--- config.mk ---
export PLATFORM = asap7
export DESIGN_NAME = piano_cmd_sequencer_flat
export DESIGN_NICKNAME = d
export VERILOG_FILES = /design/src/rtl/piano_cmd_sequencer_if.sv /design/src/rtl/piano_cmd_sequencer.sv /design/src/flat_wrapper.sv
export SDC_FILE = /design/constraint.sdc
export NUM_CORES = 1
export LEC_CHECK = 0
export BUFFER_PORTS_ARGS = -buffer_cell BUFx3_ASAP7_75t_R
export CORE_ASPECT_RATIO = 2
export CORE_MARGIN = 1.2
export CORE_UTILIZATION = 60
export CORNER = BC
export DETAILED_ROUTE_END_ITERATION = 10
export PLACE_DENSITY = 0.84
export SLEW_MARGIN = 20
export SYNTH_ARGS = -nofsm -noshare
export SYNTH_HDL_FRONTEND = slang
export SYNTH_SLANG_ARGS = --single-unit
--- constraint.sdc ---
# times in ps, capacitances in fF
create_clock -name iCpuClock -period 705 [get_ports iCpuClock]
set_clock_uncertainty 5 [all_clocks]
set_input_delay 70.5 -clock iCpuClock [delete_from_list [all_inputs] [get_ports iCpuClock]]
set_output_delay 70.5 -clock iCpuClock [all_outputs]
set_load 1 [all_outputs]
--- src/rtl/piano_cmd_sequencer_if.sv ---
// Bus between the I/O decoder (master) and the piano command sequencer (slave).
// Latency: none; this interface is only a bundle of wires.
// Backpressure: none on the write side; the master polls oFull and oCount.
interface piano_cmd_sequencer_if #(
  parameter int DEPTH = 16
);
  localparam int CW = $clog2(DEPTH) + 1;

  logic          iQueueWrite;
  logic [15:0]   iWriteData;
  logic          iFlush;
  logic          oDoPianoWrite;
  logic [7:0]    oPianoDataToWrite;
  logic [CW-1:0] oCount;
  logic          oFull;
  logic          oEmpty;
  logic          oBusy;
  logic          oOverflow;

  modport master (
    output iQueueWrite, iWriteData, iFlush,
    input  oDoPianoWrite, oPianoDataToWrite, oCount, oFull, oEmpty, oBusy, oOverflow
  );

  modport slave (
    input  iQueueWrite, iWriteData, iFlush,
    output oDoPianoWrite, oPianoDataToWrite, oCount, oFull, oEmpty, oBusy, oOverflow
  );
endinterface

--- src/rtl/piano_cmd_sequencer.sv ---
// Timed command queue: pops {duration, command} words and pulses each command to the piano driver.
// Latency: a write into an empty idle queue produces the write pulse two cycles after it is stored.
// Backpressure: none; writes while full are dropped and flagged on the sticky oOverflow.
module piano_cmd_sequencer #(
  parameter int DEPTH       = 16,
  parameter int TICK_CYCLES = 100000
) (
  input  logic                  iCpuClock,
  input  logic                  iCpuReset,
  piano_cmd_sequencer_if.slave  bus
);
  localparam int AW = $clog2(DEPTH);
  localparam int CW = AW + 1;
  localparam int PW = (TICK_CYCLES > 1) ? $clog2(TICK_CYCLES) : 1;
  localparam logic [PW-1:0] TICK_LAST  = PW'(TICK_CYCLES - 1);
  localparam logic [CW-1:0] FULL_COUNT = CW'(DEPTH);

  typedef enum logic [1:0] {IDLE, ISSUE, HOLD} state_t;

  state_t        state;
  state_t        nextState;
  logic [15:0]   mem [DEPTH];
  logic [AW-1:0] rdPtr;
  logic [AW-1:0] wrPtr;
  logic [CW-1:0] count;
  logic [PW-1:0] prescaler;
  logic [7:0]    remaining;
  logic          doWrite;
  logic [7:0]    dataOut;
  logic          overflow;
  logic          full;
  logic          empty;
  logic          pushEn;
  logic          popEn;
  logic          tickWrap;
  logic [15:0]   head;

  assign full     = (count == FULL_COUNT);
  assign empty    = (count == '0);
  assign head     = mem[rdPtr];
  // Flush wins over a same-cycle store, so the word is simply lost (not an overflow).
  assign pushEn   = bus.iQueueWrite && !full && !bus.iFlush;
  assign tickWrap = (prescaler == TICK_LAST);

  // State register.
  always_ff @(posedge iCpuClock or posedge iCpuReset) begin
    if (iCpuReset) state <= IDLE;
    else           state <= nextState;
  end

  // Next-state and pop decision; flush overrides everything and discards a pending issue.
  always_comb begin
    nextState = state;
    popEn     = 1'b0;
    case (state)
      IDLE: begin
        if (!empty) nextState = ISSUE;
      end
      ISSUE: begin
        popEn     = 1'b1;
        nextState = (head[15:8] == 8'd0) ? IDLE : HOLD;
      end
      HOLD: begin
        if (tickWrap && (remaining == 8'd1)) nextState = IDLE;
      end
      default: nextState = IDLE;
    endcase
    if (bus.iFlush) begin
      nextState = IDLE;
      popEn     = 1'b0;
    end
  end

  // Storage array; no reset needed because entries are only read once counted valid.
  always_ff @(posedge iCpuClock) begin
    if (pushEn) mem[wrPtr] <= bus.iWriteData;
  end

  // Circular pointers and explicit occupancy count.
  always_ff @(posedge iCpuClock or posedge iCpuReset) begin
    if (iCpuReset) begin
      rdPtr <= '0;
      wrPtr <= '0;
      count <= '0;
    end else if (bus.iFlush) begin
      rdPtr <= '0;
      wrPtr <= '0;
      count <= '0;
    end else begin
      if (pushEn) wrPtr <= wrPtr + 1'b1;
      if (popEn)  rdPtr <= rdPtr + 1'b1;
      case ({pushEn, popEn})
        2'b10:   count <= count + 1'b1;
        2'b01:   count <= count - 1'b1;
        default: count <= count;
      endcase
    end
  end

  // Hold timer: prescaler divides the clock into ticks, remaining counts ticks left.
  always_ff @(posedge iCpuClock or posedge iCpuReset) begin
    if (iCpuReset) begin
      prescaler <= '0;
      remaining <= '0;
    end else if (bus.iFlush) begin
      prescaler <= '0;
      remaining <= '0;
    end else if (popEn) begin
      prescaler <= '0;
      remaining <= head[15:8];
    end else if (state == HOLD) begin
      if (tickWrap) begin
        prescaler <= '0;
        remaining <= remaining - 8'd1;
      end else begin
        prescaler <= prescaler + 1'b1;
      end
    end
  end

  // Registered piano write: one pulse per issued entry, or a silence pulse on flush.
  always_ff @(posedge iCpuClock or posedge iCpuReset) begin
    if (iCpuReset) begin
      doWrite <= 1'b0;
      dataOut <= 8'h00;
    end else begin
      doWrite <= bus.iFlush || popEn;
      if (bus.iFlush)  dataOut <= 8'h00;
      else if (popEn)  dataOut <= head[7:0];
    end
  end

  // Sticky overflow: a store seen while full (judged before this edge's pop).
  always_ff @(posedge iCpuClock or posedge iCpuReset) begin
    if (iCpuReset)                         overflow <= 1'b0;
    else if (bus.iFlush)                   overflow <= 1'b0;
    else if (bus.iQueueWrite && full)      overflow <= 1'b1;
  end

  assign bus.oDoPianoWrite     = doWrite;
  assign bus.oPianoDataToWrite = dataOut;
  assign bus.oCount            = count;
  assign bus.oFull             = full;
  assign bus.oEmpty            = empty;
  assign bus.oBusy             = (state != IDLE);
  assign bus.oOverflow         = overflow;
endmodule

--- src/flat_wrapper.sv ---
// flat-port wrapper written by rule: the top's interface ports become plain ports
module piano_cmd_sequencer_flat 
#(
  parameter int DEPTH       = 16,
  parameter int TICK_CYCLES = 100000
)
  (iCpuClock, iCpuReset, bus_iQueueWrite, bus_iWriteData, bus_iFlush, bus_oDoPianoWrite, bus_oPianoDataToWrite, bus_oCount, bus_oFull, bus_oEmpty, bus_oBusy, bus_oOverflow);
  piano_cmd_sequencer_if #(.DEPTH(DEPTH)) bus_i ();
  input  logic iCpuClock;
  input  logic iCpuReset;
  input wire logic [$bits(bus_i.iQueueWrite)-1:0] bus_iQueueWrite;
  input wire logic [$bits(bus_i.iWriteData)-1:0] bus_iWriteData;
  input wire logic [$bits(bus_i.iFlush)-1:0] bus_iFlush;
  output wire logic [$bits(bus_i.oDoPianoWrite)-1:0] bus_oDoPianoWrite;
  output wire logic [$bits(bus_i.oPianoDataToWrite)-1:0] bus_oPianoDataToWrite;
  output wire logic [$bits(bus_i.oCount)-1:0] bus_oCount;
  output wire logic [$bits(bus_i.oFull)-1:0] bus_oFull;
  output wire logic [$bits(bus_i.oEmpty)-1:0] bus_oEmpty;
  output wire logic [$bits(bus_i.oBusy)-1:0] bus_oBusy;
  output wire logic [$bits(bus_i.oOverflow)-1:0] bus_oOverflow;
  assign bus_i.iQueueWrite = bus_iQueueWrite;
  assign bus_i.iWriteData = bus_iWriteData;
  assign bus_i.iFlush = bus_iFlush;
  assign bus_oDoPianoWrite = bus_i.oDoPianoWrite;
  assign bus_oPianoDataToWrite = bus_i.oPianoDataToWrite;
  assign bus_oCount = bus_i.oCount;
  assign bus_oFull = bus_i.oFull;
  assign bus_oEmpty = bus_i.oEmpty;
  assign bus_oBusy = bus_i.oBusy;
  assign bus_oOverflow = bus_i.oOverflow;
  piano_cmd_sequencer #(.DEPTH(DEPTH), .TICK_CYCLES(TICK_CYCLES)) u_core (.iCpuClock(iCpuClock), .iCpuReset(iCpuReset), .bus(bus_i));
endmodule
**Yosys cells after proc, flatten, opt, wreduce, memory -nomap -nowiden**

Memory sizes are Yosys's and may differ from the RTL's.
Index checks and enable logic that the tools add are counted.

- Bits in registers: 50
- RAM bits: 256
- Input port bits: 20
- Output and inout bits: 18
- Word-level logic and storage cells: 71
- Memories: 1

- $add $sub $neg: 6
- Equal/unequal tests: 9
- Mux-type cells: 27
- Reduce and logical (&&, ||, !) cells: 19

Memories:

| memory | depth | width | read ports | clocked after memory_dff | wr ports | line | text |
|---|---|---|---|---|---|---|---|
| u_core.mem | 16 | 16 | 1 | 0 | 1 | piano_cmd_sequencer.sv:22 | `logic [15:0] mem [DEPTH];` |

Operators by type and width:

| operator | number |
|---|---|
| two-way mux 17 bit | 4 |
| two-way mux 8 bit | 6 |
| adder 17 x 1 -> 17 bit, second input constant | 1 |
| equality test 17 bit, second input constant | 1 |
| two-way mux 4 bit | 4 |
| case mux 5 bit (2 select lines) | 1 |
| nonzero test 3 bit | 3 |
| adder 4 x 1 -> 4 bit, second input constant | 2 |
| equality test 8 x 1 -> 1 bit, second input constant | 1 |
| logical NOT 8 bit | 1 |
| two-way mux 2 bit | 4 |
| nonzero test 2 bit | 4 |
| subtractor 8 x 1 -> 8 bit, second input constant | 1 |
| two-way mux 1 bit | 6 |
| case mux 2 bit (3 select lines) | 1 |
| adder 5 x 1 -> 5 bit, second input constant | 1 |
| equality test 5 bit, second input constant | 1 |
| logical NOT 5 bit | 1 |
| two-way mux 5 bit | 1 |
| subtractor 5 x 1 -> 5 bit, second input constant | 1 |
| equality test 2 x 1 -> 1 bit, second input constant | 2 |
| equality test 2 bit, second input constant | 2 |
| logical AND 1 bit | 4 |
| AND reduction 2 bit | 2 |
| 5 further kinds | 6 |

**Logic depth before layout (Yosys ltp)**

- Word-level depth: 7
- Depth in mapped cells: 10
- Mapped depth without buffers: 9

**Worst setup path after synthesis**

OpenSTA, ideal clock, no wires.

- Kind: input to register
- Start point: input port bus_iFlush
- End point: register u_core.count[3], in the netlist u_core.bus.oCount[3]
- Setup time: 14.7 ps
- Arrival time: 261.3 ps
- Data required time: 685.3 ps
- Slack: 424.0 ps
- Stages on the path: 10
- Buffers on the path: 1
- Cells stage by stage: BUFx6f > INVx3 > AND3x1 > AND2x2 > FAx1 > INVx1 > FAx1 > XNOR2x2 > AND4x1 > AO21x1

- Longest elaborated chain between the ends: 5
- Elaborated cells between the ends (all ways): 8
- Classes of those cells: eq/ne: 2; mux: 3; reduce/logical: 3

RTL lines:

| what | line | text |
|---|---|---|
| from (decl) | flat_wrapper.sv:13 | `input wire logic [$bits(bus_i.iFlush)-1:0] bus_iFlush;` |
| logical NOT 1 bit | piano_cmd_sequencer.sv:42 | `assign pushEn = bus.iQueueWrite && !full && !bus.iFlush;` |
| logical AND 1 bit | piano_cmd_sequencer.sv:42 |  |
| equality test 2 x 1 -> 1 bit / equality test 2 bit (equally long branches) | piano_cmd_sequencer.sv:92 | `case ({pushEn, popEn})` |
| case mux 5 bit (2 select lines) | piano_cmd_sequencer.sv:92 |  |
| two-way mux 5 bit | piano_cmd_sequencer.sv:85 | `end else if (bus.iFlush) begin` |
| to (signal assigned) | piano_cmd_sequencer.sv:93 | `2'b10: count <= count + 1'b1;` |
| to (signal assigned) | piano_cmd_sequencer.sv:94 | `2'b01: count <= count - 1'b1;` |
| to (signal assigned) | piano_cmd_sequencer.sv:95 | `default: count <= count;` |
| to (decl) | piano_cmd_sequencer.sv:25 | `logic [CW-1:0] count;` |

Parallel ways exist; a longest one is shown, timed or not.
A chain may end at the register's enable or synchronous reset.

**Worst setup path in the final report**

- Start point: register u_core.rdPtr[2]
- End point: register u_core.state[1]

- Longest elaborated chain between the ends: 5

RTL lines:

| what | line | text |
|---|---|---|
| from (decl) | piano_cmd_sequencer.sv:23 | `logic [AW-1:0] rdPtr;` |
| from (signal assigned) | piano_cmd_sequencer.sv:91 | `if (popEn) rdPtr <= rdPtr + 1'b1;` |
| memory (16 x 16 bit) | -- |  |
| logical NOT 8 bit | piano_cmd_sequencer.sv:61 | `nextState = (head[15:8] == 8'd0) ? IDLE : HOLD;` |
| two-way mux 2 bit | piano_cmd_sequencer.sv:61 |  |
| case mux 2 bit (3 select lines) | piano_cmd_sequencer.sv:55 | `case (state)` |
| two-way mux 2 bit | piano_cmd_sequencer.sv:68 | `if (bus.iFlush) begin` |
| to (signal assigned) | piano_cmd_sequencer.sv:48 | `else state <= nextState;` |
| to (decl) | piano_cmd_sequencer.sv:20 | `state_t state;` |

No other way between the ends.

==> metrics.cfg <==
[layout]
register_area_sq_um = 93.60
diodes = 0
drive_above_1_share_pct = 22.60
multi_input_area_sq_um = 103.0
nets = 1641
fillers = 1755
areaGrowthSynthToFinish_pct = 4.025

[critical_path]
worst_setup_path_end_kind = flop
rrSetupSlack_ps = 294
path_class = reg -> reg
cpLargestDelayFamily = compound AO/OA/AOI/OAI gates
path_max_fanout = 27
critPathSlowestCell = DFFASRHQNx1
slowest_delay_ps = 113
worstPathRequired_ps = 759
cp-start-kind = flop
path_buf_inv = 1
crit_top_cell = OA211x2
worstPathArrival_ps = 465
path_cells = INVx1, OA211x2, OA21x2, OA211x2, OR3x1, OR4x1, AO21x1

[clocking]
cts_buffer_depth = 3
clk_latency_ps = 71
cts_made_buffers = 15
ctsHoldBuffers = 0
cts_tree = built
cts_setup_buffers = 0
post_cts_resized = 0
cts-root-buf = BUFx8
cts-htree-levels = 1
clock-sinks = 306
clk_pin_slew_worst_paths_ps = 16

[power]
leakage_nw = 138.0
vdd_drop_max_v = 0.004318
power_density_nw_per_um2 = 9049

[hold_path]
hp-class = in -> reg

[die]
core.rowCount = 97
pin_count = 38
core-area_sq_um = 346.5
die_area_sq_um = 454.0
start_util_pct = 61.06
die_width_microns = 15.68
die_h_microns = 28.96

[outcome]
status = completed

[sta]
whs_ps = 14.47
grt_setup_unrepaired = no
tightestPinTransition_ps = 261.4
slew_headroom_pct = 18.32
final-setup-viol-count = 0
setup_ws_ps = 294.2
fin_crit_sh_pct = 58.27
period_needed_ps = 410.8
hold_viol = 0
slew_violations = 0
fin_setup_tns_ps = 0
fmax_mhz = 2434

[synthesis]
yosys_warnings = 1
yosysTopAreaCell = DFFHQNx1
synth-async-reset-ratio_pct = 16.34
yosysUniqueCellTypes = 43
synth_top_area_share_pct = 35.28
synth_top_flop_cell = DFFHQNx1
synth.avg_cell_area_sq_um = 0.1296
synth.yosys.seq_area_share_pct = 44.24
synth-seq-cells = 306
syn_inst = 1632
netlist_area_sq_um = 211.6
synth_area_leaders = DFFHQNx1 35%, AO21x1 9.3%, DFFASRHQNx1 9.0%, NAND2x1 8.3%, NOR2x1 7.1%

[placement]
pre_cts_slack_ps = 305.5
globalplace.congestion = 0.5885
portBuffers = 37
dp_hpwl_microns = 2654

[global_routing]
grt_max_degree = 129
overflow = 0
m4_usage_pct = 1.639
gr-usage-all-layers_pct = 10.88
grtUsagem2_pct = 22.92
grt_pass1_wl_microns = 6458
use_m3_pct = 25.76
busiest_layer = M3
grt_pass1_vias = 12650

[drt]
drt_iter0_drc = 239
routedWlPerCell_microns = 2.288
vias = 13830
postRouteAntennaNets = 0
drc = 0
avgViaCountPerCell = 7.591
drt_wl_total_microns = 4169
dr.pass1.iters = 4

[flow_run]
cap_viol_max_count = 0

-- layout make-up --
| type | instances | share of cell area (%) |
|---|---|---|
| Clock buffer | 22 | 2.643 |
| Clock inverter | 4 | 0.1524 |
| Inverter | 126 | 2.524 |
| Multi-Input combinational cell | 1076 | 46.81 |
| Sequential cell | 306 | 42.53 |
| Tap cell | 194 | 2.570 |
| Tie cell | 50 | 0.9937 |
| Timing Repair Buffer | 44 | 1.775 |
-- final timing paths --
kind	startpoint	to	cells after the start
worst max-delay path	u_core.rdPtr[2]	u_core.state[1]	7
worst min-delay path	bus_iFlush	u_core.bus.oCount[4]	2
worst max register to register	u_core.rdPtr[2]	u_core.state[1]	7
worst min register to register	u_core.mem[6][8]	u_core.mem[6][8]	1
max in group asynchronous	iCpuReset	u_core.remaining[0]	3
min in group asynchronous	iCpuReset	u_core.bus.oPianoDataToWrite[4]	3
-- through the flow --
| stage | util (%) | cells | cell area [sq um] | total power [mW] |
|---|---|---|---|---|
| finish | 63.52 | 1822 | 220.1 | 1.992 |
| floorplan | - | 1681 | 213.7 | 1.474 |
| detailed placement | 61.74 | 1796 | 213.9 | 1.546 |
| global route | 63.52 | 1822 | 220.1 | 2.037 |
| CTS | 63.52 | 1822 | 220.1 | 1.987 |
| global placement | 61.74 | 1796 | 213.9 | 1.539 |
-- registers in the layout, summed over array words and instances (netlist names) --
register                      cells
u_core.mem                      256
u_core.prescaler                 17
u_core.bus.oPianoDataToWrite      8
u_core.remaining                  8
u_core.bus.oCount                 5
u_core.rdPtr                      4
u_core.wrPtr                      4
u_core.state                      2
u_core.bus.oDoPianoWrite          1
u_core.bus.oOverflow              1
-- logic make-up after synthesis --
family / share of synthesized area [%]
AND/OR/NAND/NOR: 23.87
AO/OA/AOI/OAI: 23.71
flip-flops: 44.24
buffers and inverters: 7.043
XOR/XNOR: 0.9234
adder cells (fa/ha/maj): 0.1930
other: 0.02067
-- power by group --
part / total, mW / internal [mW] / switching, mW
Clock: 0.458 / 0.235 / 0.224
Combinational: 0.654 / 0.337 / 0.318
Sequential: 0.879 / 0.790 / 0.0888
-- synth_stat cells (18+ instances only) --
cell type	number
INVx1	124
BUFx3	18
OAI21x1	25
AND2x2	59
DFFASRHQNx1	50
OR3x1	48
AND3x1	41
DFFHQNx1	256
OA211x2	83
AO21x1	224
NOR2x1	172
OA21x2	119
BUFx2	103
NAND2x1	201
-- layer usage --
| metal | up-vias | share of wire, % | wire [microns] |
|---|---|---|---|
| M6 | 0 | 0 | 0 |
| M4 | 56 | 9.6 | 401 |
| M1 | 5349 | - | - |
| M3 | 790 | 56 | 2325 |
| M2 | 7635 | 33 | 1373 |
| M5 | 0 | 1.7 | 69 |
| M7 | - | 0 | 0 |
-- cell usage in the layout (no fill, tap or decap), types with 12 or more instances in the layout --
master | Yosys | layout
OR2x2 | 13 | 13
AND3x1 | 41 | 41
BUFx3 | 18 | 43
AOI21x1 | 13 | 13
DFFASRHQNx1 | 50 | 50
OA21x2 | 119 | 119
AOI22x1 | 13 | 13
NOR2x1 | 172 | 172
DFFHQNx1 | 256 | 256
OA211x2 | 83 | 83
AO21x1 | 224 | 224
OR3x1 | 48 | 48
AND2x2 | 59 | 59
INVx1 | 124 | 125
NAND2x1 | 201 | 201
OAI21x1 | 25 | 25
TIEHIx1 | 1 | 50
BUFx16f | 0 | 12
(Power assumes the default switching activity.)
